<file path="config.mk">
export PLATFORM = ihp-sg13g2
export DESIGN_NAME = fsb_cycle_term_flat
export DESIGN_NICKNAME = d
export VERILOG_FILES = /design/src/rtl/fsb_pkg.sv /design/src/rtl/fsb_cycle_term_if.sv /design/src/rtl/fsb_wait_cnt.sv /design/src/rtl/fsb_cycle_term.sv /design/src/flat_wrapper.sv
export SDC_FILE = /design/constraint.sdc
export NUM_CORES = 1
export LEC_CHECK = 0
export BUFFER_PORTS_ARGS = -buffer_cell sg13g2_buf_2
export CORE_AREA = 20 20 83 86
export CTS_CLUSTER_DIAMETER = 80
export DETAILED_ROUTE_END_ITERATION = 8
export DIE_AREA = 0 0 103 106
export GPL_TIMING_DRIVEN = 0
export HOLD_SLACK_MARGIN = 0.08
export SYNTH_ARGS = -nofsm -noshare
export SYNTH_HDL_FRONTEND = slang
export SYNTH_SLANG_ARGS = --single-unit
</file>
<file path="constraint.sdc">
create_clock -name CLK -period 1.2 [get_ports CLK]
set_input_delay 0.12 -clock CLK [delete_from_list [all_inputs] [get_ports CLK]]
set_output_delay 0.12 -clock CLK [all_outputs]
set_load 0.01 [all_outputs]
</file>
<file path="src/rtl/fsb_pkg.sv">
// Shared types, widths and the chip-select decode for the FSB cycle terminator.
package fsb_pkg;

   localparam int WS_W = 3;
   localparam int TO_W = 10;

   typedef enum logic [2:0] {
      S_IDLE,
      S_WS,
      S_IOWAIT,
      S_PWWAIT,
      S_ACK,
      S_VPA,
      S_DRAIN
   } fsb_state_t;

   typedef enum logic [2:0] {
      K_NONE,
      K_ROM,
      K_RAM,
      K_PW,
      K_IO,
      K_IACK
   } fsb_kind_t;

   // Fixed priority: IACK > IO > ROM > posted RAM write > plain RAM.
   function automatic fsb_kind_t fsb_decode(input logic iacs,
                                            input logic iocs,
                                            input logic romcs,
                                            input logic pwcs,
                                            input logic ramcs);
      fsb_kind_t kind;
      if (iacs)       kind = K_IACK;
      else if (iocs)  kind = K_IO;
      else if (romcs) kind = K_ROM;
      else if (pwcs)  kind = K_PW;
      else if (ramcs) kind = K_RAM;
      else            kind = K_NONE;
      return kind;
   endfunction

endpackage

</file>
<file path="src/rtl/fsb_cycle_term_if.sv">
// CPU-side bus signals seen by the FSB cycle terminator, plus the IOB handshake lines.
interface fsb_cycle_term_if;

   logic BACT;
   logic nWE;
   logic RAMCS;
   logic ROMCS;
   logic IOCS;
   logic IOPWCS;
   logic IACS;
   logic IOACK;
   logic IOPWDONE;
   logic nDTACK;
   logic nVPA;
   logic nBERR;
   logic IOREQ;
   logic IOPWREQ;

   modport slave (
      input  BACT, nWE, RAMCS, ROMCS, IOCS, IOPWCS, IACS, IOACK, IOPWDONE,
      output nDTACK, nVPA, nBERR, IOREQ, IOPWREQ
   );

   modport master (
      output BACT, nWE, RAMCS, ROMCS, IOCS, IOPWCS, IACS, IOACK, IOPWDONE,
      input  nDTACK, nVPA, nBERR, IOREQ, IOPWREQ
   );

endinterface

</file>
<file path="src/rtl/fsb_wait_cnt.sv">
// Loadable saturating down-counter with a zero flag; shared by wait states and IO timeout.
module fsb_wait_cnt
   import fsb_pkg::*;
#(
   parameter int W = WS_W
) (
   input  logic         i_clk,
   input  logic         i_rst,
   input  logic         i_load,
   input  logic [W-1:0] i_val,
   input  logic         i_dec,
   output logic         o_zero
);

   logic [W-1:0] r_cnt;

   always_ff @(posedge i_clk) begin
      // NOTE: sequential state uses non-blocking assignments so every flop samples pre-edge values.
      if (i_rst) begin
         r_cnt <= '0;
      end else if (i_load) begin
         r_cnt <= i_val;
      end else if (i_dec && (r_cnt != '0)) begin
         r_cnt <= r_cnt - 1'b1;
      end
   end

   assign o_zero = (r_cnt == '0);

endmodule

</file>
<file path="src/rtl/fsb_cycle_term.sv">
// FSB-side responder terminating every 68HC000 bus cycle (DTACK/VPA, wait states, IOB handoff,
// 1-deep posted-write buffer). Optional IO/no-select bus-error timeout: FSB_BERR_TIMEOUT_EN.
module fsb_cycle_term
   import fsb_pkg::*;
#(
   parameter int RAM_WS = 0,
   parameter int ROM_WS = 2,
   parameter int TO_CYC = 1023
) (
   input logic             CLK,
   input logic             RES,
   fsb_cycle_term_if.slave bus
);

   if (RAM_WS < 0 || RAM_WS > 7 || ROM_WS < 0 || ROM_WS > 7 ||
       TO_CYC < 1 || TO_CYC >= (1 << TO_W)) begin : g_bad_param
      $error("fsb_cycle_term: parameter out of range");
   end

`ifdef FSB_BERR_TIMEOUT_EN
   localparam int CNT_W = TO_W;
   localparam logic [CNT_W-1:0] TO_LD = CNT_W'(TO_CYC);
`else
   localparam int CNT_W = WS_W;
`endif
   localparam logic [CNT_W-1:0] RAM_LD = CNT_W'(RAM_WS);
   localparam logic [CNT_W-1:0] ROM_LD = CNT_W'(ROM_WS);

   fsb_state_t       r_state;
   logic             r_ndtack;
   logic             r_nvpa;
   logic             r_ioreq;
   logic             r_iopwreq;
`ifdef FSB_BERR_TIMEOUT_EN
   logic             r_nberr;
   logic             r_to_run;
`endif

   fsb_kind_t        w_kind;
   logic             w_pw_free;
   logic             w_cnt_load;
   logic [CNT_W-1:0] w_cnt_val;
   logic             w_cnt_dec;
   logic             w_cnt_zero;

   // Posting is only offered for writes; the buffer frees on the same edge IOPWDONE arrives.
   assign w_kind    = fsb_decode(bus.IACS, bus.IOCS, bus.ROMCS, bus.IOPWCS & ~bus.nWE, bus.RAMCS);
   assign w_pw_free = ~r_iopwreq | bus.IOPWDONE;

   always_comb begin
      // NOTE: every signal gets a default first so no latch can be inferred.
      w_cnt_load = 1'b0;
      w_cnt_val  = '0;
      w_cnt_dec  = 1'b0;
      case (r_state)
         S_IDLE: begin
            if (bus.BACT) begin
               case (w_kind)
                  K_ROM: begin w_cnt_load = 1'b1; w_cnt_val = ROM_LD; end
                  K_RAM: begin w_cnt_load = 1'b1; w_cnt_val = RAM_LD; end
                  K_PW: begin
                     if (w_pw_free) begin
                        w_cnt_load = 1'b1;
                        w_cnt_val  = RAM_LD;
                     end
                  end
`ifdef FSB_BERR_TIMEOUT_EN
                  K_IO: begin w_cnt_load = 1'b1; w_cnt_val = TO_LD; end
                  K_NONE: begin
                     if (!r_to_run) begin
                        w_cnt_load = 1'b1;
                        w_cnt_val  = TO_LD;
                     end else begin
                        w_cnt_dec = 1'b1;
                     end
                  end
`endif
                  default: ;
               endcase
            end
         end
         S_PWWAIT: begin
            if (bus.BACT && bus.IOPWDONE) begin
               w_cnt_load = 1'b1;
               w_cnt_val  = RAM_LD;
            end
         end
         S_WS: w_cnt_dec = 1'b1;
`ifdef FSB_BERR_TIMEOUT_EN
         S_IOWAIT: w_cnt_dec = 1'b1;
`endif
         default: ;
      endcase
   end

   fsb_wait_cnt #(.W(CNT_W)) u_cnt (
      .i_clk  (CLK),
      .i_rst  (RES),
      .i_load (w_cnt_load),
      .i_val  (w_cnt_val),
      .i_dec  (w_cnt_dec),
      .o_zero (w_cnt_zero)
   );

   always_ff @(posedge CLK) begin
      if (RES) begin
         r_state   <= S_IDLE;
         r_ndtack  <= 1'b1;
         r_nvpa    <= 1'b1;
         r_ioreq   <= 1'b0;
         r_iopwreq <= 1'b0;
`ifdef FSB_BERR_TIMEOUT_EN
         r_nberr   <= 1'b1;
         r_to_run  <= 1'b0;
`endif
      end else begin
         // A completed posting frees the buffer unless a new posting is accepted below.
         if (bus.IOPWDONE) r_iopwreq <= 1'b0;
`ifdef FSB_BERR_TIMEOUT_EN
         if (!bus.BACT) r_nberr <= 1'b1;
         r_to_run <= 1'b0;
`endif
         case (r_state)
            S_IDLE: begin
               r_ndtack <= 1'b1;
               r_nvpa   <= 1'b1;
               if (bus.BACT) begin
                  case (w_kind)
                     K_IACK: r_state <= S_VPA;
                     K_IO: begin
                        r_state <= S_IOWAIT;
                        if (!r_iopwreq) r_ioreq <= 1'b1;
                     end
                     K_ROM, K_RAM: r_state <= S_WS;
                     K_PW: begin
                        if (w_pw_free) begin
                           r_iopwreq <= 1'b1;
                           r_state   <= S_WS;
                        end else begin
                           r_state <= S_PWWAIT;
                        end
                     end
                     default: begin
`ifdef FSB_BERR_TIMEOUT_EN
                        r_to_run <= 1'b1;
                        if (r_to_run && w_cnt_zero) r_nberr <= 1'b0;
`endif
                     end
                  endcase
               end
            end
            S_WS: begin
               if (!bus.BACT) begin
                  r_state <= S_IDLE;
               end else if (w_cnt_zero) begin
                  r_ndtack <= 1'b0;
                  r_state  <= S_ACK;
               end
            end
            S_PWWAIT: begin
               if (!bus.BACT) begin
                  r_state <= S_IDLE;
               end else if (bus.IOPWDONE) begin
                  r_iopwreq <= 1'b1;
                  r_state   <= S_WS;
               end
            end
            S_IOWAIT: begin
               if (r_ioreq && bus.IOACK) begin
                  r_ioreq <= 1'b0;
                  if (bus.BACT) begin
                     r_ndtack <= 1'b0;
                     r_state  <= S_ACK;
                  end else begin
                     r_state <= S_IDLE;
                  end
               end else if (!bus.BACT) begin
                  r_state <= r_ioreq ? S_DRAIN : S_IDLE;
`ifdef FSB_BERR_TIMEOUT_EN
               end else if (w_cnt_zero) begin
                  r_nberr <= 1'b0;
                  r_ioreq <= 1'b0;
                  r_state <= S_DRAIN;
`endif
               end else if (!r_iopwreq) begin
                  r_ioreq <= 1'b1;
               end
            end
            S_DRAIN: begin
               // With IOREQ dropped by a timeout there is nothing to drain; wait for AS to end.
               if (r_ioreq) begin
                  if (bus.IOACK) begin
                     r_ioreq <= 1'b0;
                     r_state <= S_IDLE;
                  end
               end else if (!bus.BACT) begin
                  r_state <= S_IDLE;
               end
            end
            S_ACK: begin
               if (!bus.BACT) r_state <= S_IDLE;
            end
            S_VPA: begin
               if (bus.BACT) r_nvpa <= 1'b0;
               else          r_state <= S_IDLE;
            end
            default: r_state <= S_IDLE;
         endcase
      end
   end

   assign bus.nDTACK  = r_ndtack;
   assign bus.nVPA    = r_nvpa;
   assign bus.IOREQ   = r_ioreq;
   assign bus.IOPWREQ = r_iopwreq;
`ifdef FSB_BERR_TIMEOUT_EN
   assign bus.nBERR   = r_nberr;
`else
   assign bus.nBERR   = 1'b1;
`endif

endmodule

</file>
<file path="src/flat_wrapper.sv">
// flat-port wrapper written by rule: the top's interface ports become plain ports
module fsb_cycle_term_flat import fsb_pkg::*;
#(
   parameter int RAM_WS = 0,
   parameter int ROM_WS = 2,
   parameter int TO_CYC = 1023
)
  (CLK, RES, bus_BACT, bus_nWE, bus_RAMCS, bus_ROMCS, bus_IOCS, bus_IOPWCS, bus_IACS, bus_IOACK, bus_IOPWDONE, bus_nDTACK, bus_nVPA, bus_nBERR, bus_IOREQ, bus_IOPWREQ);
  fsb_cycle_term_if bus_i ();
  input logic CLK;
  input logic RES;
  input wire logic [$bits(bus_i.BACT)-1:0] bus_BACT;
  input wire logic [$bits(bus_i.nWE)-1:0] bus_nWE;
  input wire logic [$bits(bus_i.RAMCS)-1:0] bus_RAMCS;
  input wire logic [$bits(bus_i.ROMCS)-1:0] bus_ROMCS;
  input wire logic [$bits(bus_i.IOCS)-1:0] bus_IOCS;
  input wire logic [$bits(bus_i.IOPWCS)-1:0] bus_IOPWCS;
  input wire logic [$bits(bus_i.IACS)-1:0] bus_IACS;
  input wire logic [$bits(bus_i.IOACK)-1:0] bus_IOACK;
  input wire logic [$bits(bus_i.IOPWDONE)-1:0] bus_IOPWDONE;
  output wire logic [$bits(bus_i.nDTACK)-1:0] bus_nDTACK;
  output wire logic [$bits(bus_i.nVPA)-1:0] bus_nVPA;
  output wire logic [$bits(bus_i.nBERR)-1:0] bus_nBERR;
  output wire logic [$bits(bus_i.IOREQ)-1:0] bus_IOREQ;
  output wire logic [$bits(bus_i.IOPWREQ)-1:0] bus_IOPWREQ;
  assign bus_i.BACT = bus_BACT;
  assign bus_i.nWE = bus_nWE;
  assign bus_i.RAMCS = bus_RAMCS;
  assign bus_i.ROMCS = bus_ROMCS;
  assign bus_i.IOCS = bus_IOCS;
  assign bus_i.IOPWCS = bus_IOPWCS;
  assign bus_i.IACS = bus_IACS;
  assign bus_i.IOACK = bus_IOACK;
  assign bus_i.IOPWDONE = bus_IOPWDONE;
  assign bus_nDTACK = bus_i.nDTACK;
  assign bus_nVPA = bus_i.nVPA;
  assign bus_nBERR = bus_i.nBERR;
  assign bus_IOREQ = bus_i.IOREQ;
  assign bus_IOPWREQ = bus_i.IOPWREQ;
  fsb_cycle_term #(.RAM_WS(RAM_WS), .ROM_WS(ROM_WS), .TO_CYC(TO_CYC)) u_core (.CLK(CLK), .RES(RES), .bus(bus_i));
endmodule
</file>
== Word-level counts from Yosys, hierarchy flattened ==
Cells that the tools add are included.
Word-level totals
  output and inout bits: 5
  flip-flop bits (word level): 10
  word-level logic and storage cells: 103
  input bits: 11
Operators by class
  equal/unequal tests: 24
  reductions and logical operators: 16
  bitwise logic cells: 4
  add/sub/neg operators: 1
  multiplexer cells: 52
Operators with widths (count)
  3-bit two-way mux: 20
  1-bit two-way mux: 21
  3-bit case mux with 6 select lines: 1
  3-bit equality test, second input constant: 5
  3-bit by 2-bit equality test with 1-bit output, second input constant: 4
  3-bit case mux with 4 select lines: 1
  2-bit inequality test, second input constant: 5
  3-bit inequality test, second input constant: 3
  3-bit nonzero test: 3
  1-bit case mux with 2 select lines: 4
  3-bit by 1-bit equality test with 1-bit output, second input constant: 2
  3-bit logical NOT: 2
  2-bit two-way mux: 3
  3-bit by 2-bit inequality test with 1-bit output, second input constant: 2
  1-bit case mux with 3 select lines: 2
  6-bit AND reduction: 1
  5-bit by 2-bit inequality test with 1-bit output, second input constant: 1
  5-bit AND reduction: 1
  2-bit by 1-bit inequality test with 1-bit output, second input constant: 2
  4-bit AND reduction: 1
  2-bit nonzero test: 2
  2-bit OR reduction: 2
  1-bit logical AND: 3
  3-bit by 1-bit subtractor with 3-bit output, second input constant: 1
  other kinds (4): 5

== Logic depth before layout (Yosys ltp) ==
Gate-level depths: netlist of the first run.
  depth in word-level cells: 12
  mapped depth: 6
  gate-level depth less buffers: 5

== Modules after synthesis ==
Synthesis of the first run repeated with hierarchy kept, for this count alone.
Unflattened totals
  cells, all modules: 113
  area, all modules: 1484.1 um^2
By module, submodules not included
  fsb_cycle_term: seq. area each 342.9 um^2, area each 1177.5 um^2, cells each 94, times used 1
  fsb_wait_cnt: seq. area each 147.0 um^2, area each 306.6 um^2, cells each 19, times used 1

== Worst setup path before layout of the first run ==
Ideal clock, no wire load.
  kind: flip-flop to flip-flop
  start: register u_core.r_state[1]
  end: register u_core.r_state[0]
  clock period less this slack: 1.025 ns
  path slack: 0.175 ns
  arrival time: 0.887 ns
  stages on the path, launching flop included: 7
  buffers on the path: 1
  library setup time: 0.138 ns
  required time: 1.062 ns
  cells stage by stage: dfrbpq_1 -> buf_16 -> nand2b_2 -> nor3_2 -> o21ai_1 -> and2_1 -> a221oi_1
Between the ends
  word-level cells in the longest chain between the ends: 3
  elaborated cells between the ends (all ways): 16
  those cells by class: eq/ne: 12; mux: 1; reduce/logical: 3
Ends and longest elaborated chain
  start, declared: line fsb_cycle_term.sv:29  | fsb_state_t r_state;
  start signal, assigned: line fsb_cycle_term.sv:178  | r_state <= r_ioreq ? S_DRAIN : S_IDLE;
  3-bit equality test (tied with other cells): line fsb_cycle_term.sv:123  | case (r_state)
  3-bit inequality test (no source line) (tied with other cells)
  6-bit AND reduction (no source line) / 3-bit case mux with 6 select lines (equally long branches)
Parallel ways exist; a longest one is shown, timed or not.
A chain may end at the register's enable or synchronous reset.

== Worst setup path after layout of the first run ==
  start: register u_core.r_state[1]
  end: register u_core.r_state[1]
Between the ends
  word-level cells in the longest chain between the ends: 3
  elaborated cells between the ends (all ways): 18
  those cells by class: eq/ne: 12; mux: 3; reduce/logical: 3
Ends and longest elaborated chain (line)
  3-bit equality test (tied with other cells): fsb_cycle_term.sv:123
  3-bit inequality test (no source line) (tied with other cells)
  6-bit AND reduction (no source line) / 3-bit case mux with 6 select lines (equally long branches)
Parallel ways exist; a longest one is shown, timed or not.

==> flow_metrics.tcl, run 1 <==
set metrics [dict create \
    hpwl_um 2251 \
    fillCellCount 245 \
    hp-start "RES" \
    setup_violations 0 \
    crit_arrival_ps 1160 \
    fp.dieH_um 106 \
    drv_fanout 0 \
    h-tree-depth 1 \
    hold_depth 2 \
    finalMaxSlewViolations 0 \
    layout.nets 156 \
    drt-total-wl_um 2878 \
    vias 796 \
    pwr-share-clk_pct 9.1 \
    crit_fanout 8 \
    numCtsBuffers 3 \
    netSwitchingPower_mw 0.4227 \
    first_pass_iters 4 \
    antenna_left 0 \
    irDropWorstVdd_mv 7.980 \
    internal_power_mw 0.9288 \
    crit_path_max_incr_delay_ps 220 \
    cts_tree "built" \
    grt_max_degree 9 \
    hold_slack_ps 146.8 \
    initial_utilization_pct 39.04 \
    drc_errors 0 \
    dr_wl_metal3_um 1193 \
    status "finished clean" \
    syn_inst 106 \
    seq_power_share_pct 42.6 \
    wl_metal4_um 62 \
    rsz0062_at_grt "no" \
    placed_area_um2 1687 \
    worst-path-buf-inv 3 \
    crit_cells 8 \
    grt_remaining_overflow 0 \
    power_density_nw_per_um2 745.7 \
    p_comb_share_pct 48.4 \
    multi_input_area_um2 821.9 \
    p_leak_nw 129.5 \
    area_growth_syn_to_layout_pct 23.03 \
    clk_latency_ps 160 \
    critical_path_required_ps 1240 \
    dieArea_um2 10920 \
    path_cells "buf_16 -> buf_8 -> nand2b_2 -> nor3_2 -> o21ai_1 -> buf_2 -> and4_1 -> nor3_1" \
    fin_crit_sh_pct 93.26 \
    start_kind "register" \
    slew_headroom_pct 92.59 \
    timing.rr.start "u_core.r_state[1]" \
    portBuffers 14 \
    hold_class "in2reg" \
    path_class "reg2reg" \
    antenna_found_initial 0 \
    cp_top_family "simple AND/OR/NAND/NOR gates" \
    coreArea_um2 3774 \
    root_buffer "buf_2" \
    cts_hold_buf 0 \
    synth.distinct_cells 29 \
    cp-end-kind "register" \
    regArea_um2 493.5 \
    yosysWarningCount 1 \
    first_global_vias 838 \
    syn_avg_cell_area_um2 13.90 \
    grtUsageTotal_pct 3.969 \
    crit_slowest_cell "dfrbpq_2" \
    fin_area_um2 1813 \
    grt_pass1_wl_um 4788 \
    final_common_cell "buf_2" \
    n_tap_cell 0 \
    layout-drive-gt1-share_pct 23.08 \
    fp.dieW_um 103 \
    r2r_setup_slack_ps 80 \
    synth-seq-cells 10 \
    num_rows 16 \
    clock.fmax_mhz 893.6 \
    finalHoldViolCount 0 \
    r2r_cells 8 \
    fin_worst_skew_ps 7.022 \
    fin_crit_ps 1119 \
    total_power_mw 1.352 \
    wirelength_metal2_um 1622 \
    drtIter0Drc 75 \
    tightest_slew_ps 185.9 \
    pin_count 16 \
    routabilityCongestion 0.5024 \
    maxCapViolations 0 \
    wl_per_cell_um 20.13 \
    cts_sinks 10 \
    min_to "u_core.r_state[1]" \
    layout_common_cells "buf_2 (19), tiehi (11), nand2_1 (10), o21ai_1 (10), nor2_1 (9)" \
    clk_pin_slew_ps 70 \
    worstReg2RegEnd "u_core.r_state[1]" \
    ys_seq_area_share_pct 33.25 \
    p_sw_share_pct 31.27 \
    diodes 0 \
    cts.path.max_buffers 2 \
    netlist_area_um2 1473 \
    avgViaCountPerCell 5.566 \
]
worst max path at each step:
stage	startpoint	end	slack, ps
final	u_core.r_state[1]	u_core.r_state[1]	80
after floorplan	u_core.r_state[1]	u_core.r_state[0]	180
after global routing	u_core.r_state[2]	u_core.r_state[0]	2
after CTS	u_core.r_state[1]	u_core.r_state[0]	10
after detailed placement	u_core.r_state[2]	u_core.r_state[0]	-180
after global placement	u_core.r_state[1]	u_core.r_state[0]	10
Yosys cell counts:
library cell   n  area, µm²
nor3_2         1      16.33
nor2b_1        2      18.14
a221oi_1       4      58.06
a21o_1         2      25.40
buf_1          1      7.258
nand2b_1       3      27.22
nand3_1        6      54.43
nand3b_1       2      25.40
nor4_1         3      32.66
dfrbpq_1      10      489.9
xor2_1         1      14.52
buf_8          2      47.17
and3_1         1      12.70
tiehi          1      7.258
and4_1         1      14.52
mux2_2         1      19.96
and2_1         4      36.29
buf_16         1      45.36
nand2_1       10      72.58
a22oi_1        1      10.85
o21ai_1       10      90.72
nand2b_2       2      29.03
nor3_1         8      72.58
nor4_2         2      43.55
inv_1          8      43.55
a21oi_1        6      54.43
or2_1          3      27.22
inv_4          1      10.89
nor2_1         9      65.32
repair_timing:
action,in CTS,in global routing
resized for setup,3,5
setup buffers,5,3
pin swaps,2,5
setup endpoints to repair,4,5
flip-flops by register name, summed over array words and instances, names as in the netlist:
register	cells
u_core.bus.IOREQ	1
u_core.bus.nVPA	1
u_core.u_cnt.r_cnt	3
u_core.r_state	3
u_core.bus.nDTACK	1
u_core.bus.IOPWREQ	1
cells by family after synthesis:
logic type,after synthesis,synth area share (%)
flip-flops,10,33.25
XOR/XNOR,1,0.9852
other,1,0.4926
multiplexers,1,1.355
AND/OR/NAND/NOR,57,37.19
buffers and inverters,13,10.47
AO/OA/AOI/OAI,23,16.25
power groups by stage:
stage | combinational (mW) | sequential (mW) | clock (mW)
2_1_floorplan | 0.435 | 0.579 | 0
3_3_place_gp | 0.541 | 0.581 | 0
3_5_place_dp | 0.560 | 0.582 | 0
4_1_cts | 0.598 | 0.576 | 0.128
5_1_grt | 0.714 | 0.581 | 0.143
6_report | 0.654 | 0.575 | 0.123
stage by stage:
| step | utilization [%] | setup WS [ps] | setup TNS, ps | std cells |
|---|---|---|---|---|
| after detailed placement | 44.71 | -177.9 | -363.5 | 132 |
| final | 48.03 | 80.93 | 0 | 143 |
| after global placement | 44.33 | 13.97 | 0 | 130 |
| after CTS | 46.63 | 11.70 | 0 | 140 |
| after floorplan | - | 175.4 | 0 | 116 |
| after global routing | 48.03 | 1.969 | 0 | 143 |
per-layer routing:
layer	vias to the layer above	share of wire [%]	GRT usage, %
Metal5	-	0	0
Metal4	0	2.2	0
Metal1	442	-	-
Metal3	14	41	5.530
Metal2	340	56	11.22
area by class of cell:
cell class | count | area share [%]
plain buffers | 4 | 5.505
flip-flops and latches | 10 | 27.23
tie cells | 11 | 4.404
multi-input cells | 82 | 45.35
inverters | 9 | 3.003
clock buffers | 3 | 1.501
repair buffers | 24 | 13.01
Power figures use the tool's default switching activity.
==> inputs of run 2 (changes only) <==
- GPL_TIMING_DRIVEN: 0 -> default
==> run 2 against run 1 <==
  * Wire length is 3.2% lower
  * Critical path type unchanged
  * Power fell by 13%
  * Non-clock buffer count down 6
  * Register-to-register slack hardly changed
  * Design area decreased by 8.2%
  * Hold slack better by 4.0 ps
  * Flip-flop and latch count did not move
==> flow_metrics.tcl, run 2 (same netlist as run 1, synthesis figures left out) <==
set metrics [dict create \
    critical_path_required_ps 1220 \
    diodes 0 \
    wl_metal4_um 55 \
    layout-drive-gt1-share_pct 19.71 \
    top_regs "u_core.r_state: 3 flops, u_core.u_cnt.r_cnt: 3 flops" \
    hold_class "in2reg" \
    first_pass_iters 4 \
    fillCellCount 253 \
    dieArea_um2 10920 \
    root_buffer "buf_2" \
    maxCapViolations 0 \
    clk_pin_slew_ps 60 \
    wl_per_cell_um 20.33 \
    slew_headroom_pct 89.56 \
    power_density_nw_per_um2 709.3 \
    first_global_vias 791 \
    grt_pass1_wl_um 4377 \
    setup_tns_ps 0 \
    num_rows 16 \
    antenna_found_initial 0 \
    drc_errors 0 \
    final_cells 137 \
    drtIter0Drc 57 \
    fin_crit_sh_pct 93.30 \
    crit_path_max_incr_delay_ps 250 \
    dr_wl_metal3_um 1210 \
    finalHoldViolCount 0 \
    grt_remaining_overflow 0 \
    fin_worst_skew_ps 2.070 \
    coreArea_um2 3774 \
    total_power_mw 1.180 \
    initial_utilization_pct 39.04 \
    fin_crit_ps 1120 \
    avgViaCountPerCell 6.015 \
    fp.dieH_um 106 \
    fp.dieW_um 103 \
    start_kind "register" \
    tightest_slew_ps 261.7 \
    crit_slowest_cell "dfrbpq_1" \
    final_common_cell "buf_2" \
    vias 824 \
    cts_sinks 10 \
    routabilityCongestion 0.5030 \
    placed_area_um2 1609 \
    fin_area_um2 1664 \
    clock.fmax_mhz 893.2 \
    drv_fanout 0 \
    cp-end-kind "register" \
    status "finished clean" \
    worst_path_most_repeated_cell "buf_1" \
    drt-total-wl_um 2785 \
    path_class "reg2reg" \
    cts_tree "built" \
    fin_util_pct 44.09 \
    wirelength_metal2_um 1519 \
    antenna_left 0 \
    setup_violations 0 \
    crit_arrival_ps 1140 \
    layout_common_cells "buf_2 (17), tiehi (11), nand2_1 (10), o21ai_1 (10), nor2_1 (9)" \
    finalMaxSlewViolations 0 \
    numCtsBuffers 3 \
    rsz0062_at_grt "no" \
    layout.nets 150 \
    pin_count 16 \
    portBuffers 14 \
    grt_max_degree 9 \
    path_cells "buf_1 -> and3_1 -> o21ai_1 -> buf_1 -> and2_1 -> a221oi_1" \
    cts.path.max_buffers 2 \
    clk_latency_ps 160 \
    hpwl_um 2272 \
    cts_hold_buf 0 \
    h-tree-depth 1 \
    hold_slack_ps 150.8 \
    grtUsageTotal_pct 3.612 \
    setup_slack_ps 80.38 \
    dp_slack_ps 80.82 \
    irDropWorstVdd_mv 3.541 \
    area_growth_syn_to_layout_pct 12.93 \
    dp_cells 131 \
    crit_fanout 6 \
    n_tap_cell 0 \
    p_leak_nw 134.7 \
]
-- run 2: changes by cell type in the layout (fill, tap and decap cells not counted) --
cell      change
buf_1         +1
buf_16        -1
buf_2         -2
buf_8         -4
dfrbpq_1      -1
dfrbpq_2      +1
-- run 2: what timing repair did --
action                                  4_1_cts  5_1_grt
gates resized for setup                       0        3
endpoints found under the setup margin        0        2
setup buffers                                 0        3
-- run 2: per-layer routing --
metal / global-route usage, % / share of wire [%]
Metal2: 9.931 / 55
Metal3: 5.234 / 43
Metal4: 0 / 2.0
Metal5: 0 / 0
-- run 2: area by class of cell --
type	instances	area [µm²]	share of cell area, %
Inverter	9	54.43	3.272
Timing Repair Buffer	22	185.1	11.12
Sequential cell	10	495.3	29.77
Clock buffer	3	27.22	1.636
Multi-Input combinational cell	82	821.9	49.40
Tie cell	11	79.83	4.798
-- run 2: power breakdown --
part,switching [mW],total [mW],internal (mW)
logic,0.252,0.452,0.200
registers,0.0681,0.605,0.537
clock network,0.0731,0.123,0.0500
total,0.393,1.18,0.787
-- run 2: worst paths after layout --
path                            cells after the start  slack, ps                  start                    end
worst max-delay path                                6         80      u_core.r_state[1]      u_core.r_state[0]
worst max register to register                      6         80      u_core.r_state[1]      u_core.r_state[0]
worst min-delay path                                2        150                    RES     u_core.bus.IOPWREQ
worst min register to register                      2        300  u_core.u_cnt.r_cnt[2]  u_core.u_cnt.r_cnt[2]
-- run 2: critical path, delay by kind of cell, from the launching register on --
| kind | cells | cell delay (ps) |
|---|---|---|
| AOI/OAI and AO/OA | 2 | 260 |
| and+or+nand+nor | 2 | 210 |
| buffers and inverters | 2 | 260 |
| DFF | 1 | 250 |
==> inputs of run 3 (changes only) <==
- SYNTH_HIERARCHICAL: default -> 1
==> run 3 against run 2 <==
  * Cell count rose by 5.1%
  * Critical path depth rose by 1
  * Non-clock buffer count did not move
  * Synthesized cell count rose by 6.6%
  * Clock power rose by 4%
  * Wire length rose by 9.0%
  * Sequential share of layout area fell by 1.2 points
  * Register-to-register slack barely moved
  * Power fell by 1.3%
  * Via count rose by 3.4%
  * Highest routed layer unchanged
==> flow_metrics.tcl, run 3 <==
set metrics [dict create \
    status "finished clean" \
    first_pass_iters 4 \
    r2r_setup_slack_ps 90 \
    fp.dieH_um 106 \
    grt_pass1_wl_um 4910 \
    coreArea_um2 3774 \
    setup_slack_ps 91.02 \
    timing.rr.start "u_core/r_state[2]" \
    layout_common_cells "buf_2 (18), a21oi_1 (14), tiehi (11)" \
    fp.dieW_um 103 \
    maxCapViolations 0 \
    layout.nets 157 \
    yosys-top-cells-count "a21oi_1 (14), nand2_1 (11), dfrbpq_1 (10), inv_1 (10), o21ai_1 (9)" \
    synth.distinct_cells 34 \
    clk_latency_ps 170 \
    fillCellCount 251 \
    drt-total-wl_um 3036 \
    dr_wl_metal3_um 1412 \
    power_density_nw_per_um2 676.5 \
    wl_per_cell_um 21.08 \
    hpwl_um 2451 \
    layout-drive-gt1-share_pct 18.75 \
    synth.largest_area_cell "dfrbpq_1" \
    cts_sinks 10 \
    dp_slack_ps 72.88 \
    fin_worst_skew_ps 1.116 \
    total_power_mw 1.165 \
    worstSetupStartpoint "u_core/r_state[2]" \
    multi_input_area_um2 867.3 \
    grt_remaining_overflow 0 \
    hp-start "RES" \
    synthTopCellsByArea "dfrbpq_1 (33%), a21oi_1 (8.6%), o21ai_1 (5.5%), nand2_1 (5.4%), nor2b_1 (4.3%)" \
    top_regs "u_core/r_state: 3 flops, u_core/u_cnt/r_cnt: 3 flops" \
    synth-seq-cells 10 \
    drc_errors 0 \
    portBuffers 14 \
    hold_slack_ps 106.1 \
    routabilityCongestion 0.5241 \
    vias 852 \
    diodes 0 \
    avgViaCountPerCell 5.917 \
    cts_tree "built" \
    area_growth_syn_to_layout_pct 16.01 \
    clk_pin_slew_ps 60 \
    wl_metal4_um 163 \
    start_kind "register" \
    setup_violations 0 \
    p_leak_nw 130.9 \
    syn_inst 113 \
    synth_top_area_share_pct 33.01 \
    syn_avg_cell_area_um2 13.13 \
    ys_seq_area_share_pct 33.01 \
    fin_area_um2 1722 \
    dieArea_um2 10920 \
    crit_arrival_ps 1140 \
    wirelength_metal2_um 1460 \
    tightest_slew_ps 147.0 \
    irDropWorstVdd_mv 3.959 \
    path_class "reg2reg" \
    antenna_found_initial 0 \
    grt_max_degree 9 \
    slew_headroom_pct 94.14 \
    yosysWarningCount 5 \
    final_common_cell "buf_2" \
    pin_count 16 \
    initial_utilization_pct 39.33 \
    placed_area_um2 1687 \
    crit_fanout 7 \
    fin_crit_ps 1109 \
    drv_fanout 0 \
    critical_path_required_ps 1230 \
    cts.path.max_buffers 2 \
    fin_crit_sh_pct 92.42 \
    netlist_area_um2 1484 \
    first_global_vias 827 \
    num_rows 16 \
    cp-end-kind "register" \
    regArea_um2 491.7 \
    ys_dominant_reg_cell "dfrbpq_1" \
    n_tap_cell 0 \
    grtUsageTotal_pct 4.123 \
    antenna_left 0 \
    yosysMostFrequentCell "a21oi_1" \
    finalMaxSlewViolations 0 \
    h-tree-depth 1 \
    numCtsBuffers 3 \
    hold_class "in2reg" \
    rsz0062_at_grt "no" \
    root_buffer "buf_2" \
    clock.fmax_mhz 901.7 \
    drtIter0Drc 76 \
    setup_tns_ps 0 \
    postCtsSetupRepairBufs 0 \
    finalHoldViolCount 0 \
]
-- run 3: cell count changes after synthesis, sizes merged, moves of 2 or more --
cell   change
nor2       -4
a21oi      +8
nor2b      +6
or3        +2
nor3       -4
nor4       -2
nand3      -4
nand2      +2
-- run 3: worst max-delay path, cell delays in order (launching register included) --
cell      delay, ps
dfrbpq_1        200
buf_1           140
buf_1           140
nor2_1          100
nand2_1          70
a21oi_1          90
a221oi_1         70
a221oi_1        160
-- run 3: area by class of cell --
cell class | count | area share, %
clock buffers | 3 | 1.581
flip-flops and latches | 10 | 28.56
repair buffers | 22 | 10.85
multi-input cells | 86 | 50.37
tie cells | 13 | 5.479
inverters | 10 | 3.161
-- run 3: timing repair --
item	in CTS	in global routing
gates resized for setup	0	3
endpoints found under the setup margin	0	3
hold buffers	0	0
-- run 3: where the power goes --
group	total, mW	internal (mW)	switching [mW]
Sequential	0.566	0.528	0.0379
Combinational	0.471	0.205	0.266
Clock	0.128	0.0500	0.0777
-- run 3: cells by family (layout without fill, tap and decap cells) --
| family | count (synthesis) | count (layout) | synth area share, % |
|---|---|---|---|
| simple gates | 54 | 54 | 35.82 |
| flops | 10 | 10 | 33.01 |
| other cells | 3 | 13 | 1.467 |
| buf+inv | 14 | 35 | 7.335 |
| compound gates | 31 | 31 | 21.15 |
| mux | 1 | 1 | 1.223 |
-- run 3: final timing paths --
path | depth (start not counted) | to
max | 7 | u_core/r_state[2]
min | 2 | u_core/u_cnt/r_cnt[2]
max reg2reg | 7 | u_core/r_state[2]
min reg2reg | 2 | u_core/bus.nDTACK
-- run 3: through the flow --
stage	utilization, %	instances
final	45.63	144
after global routing	45.63	144
after detailed placement	44.71	141
after floorplan	-	123
after CTS	45.43	144
after global placement	44.71	141
-- run 3: per-layer routing --
| metal | vias up | share of wire, % | global-route usage [%] |
|---|---|---|---|
| Metal1 | 450 | - | - |
| Metal2 | 366 | 48 | 10.34 |
| Metal3 | 36 | 47 | 6.583 |
| Metal4 | 0 | 5.4 | 0.1379 |
| Metal5 | - | 0 | 0 |
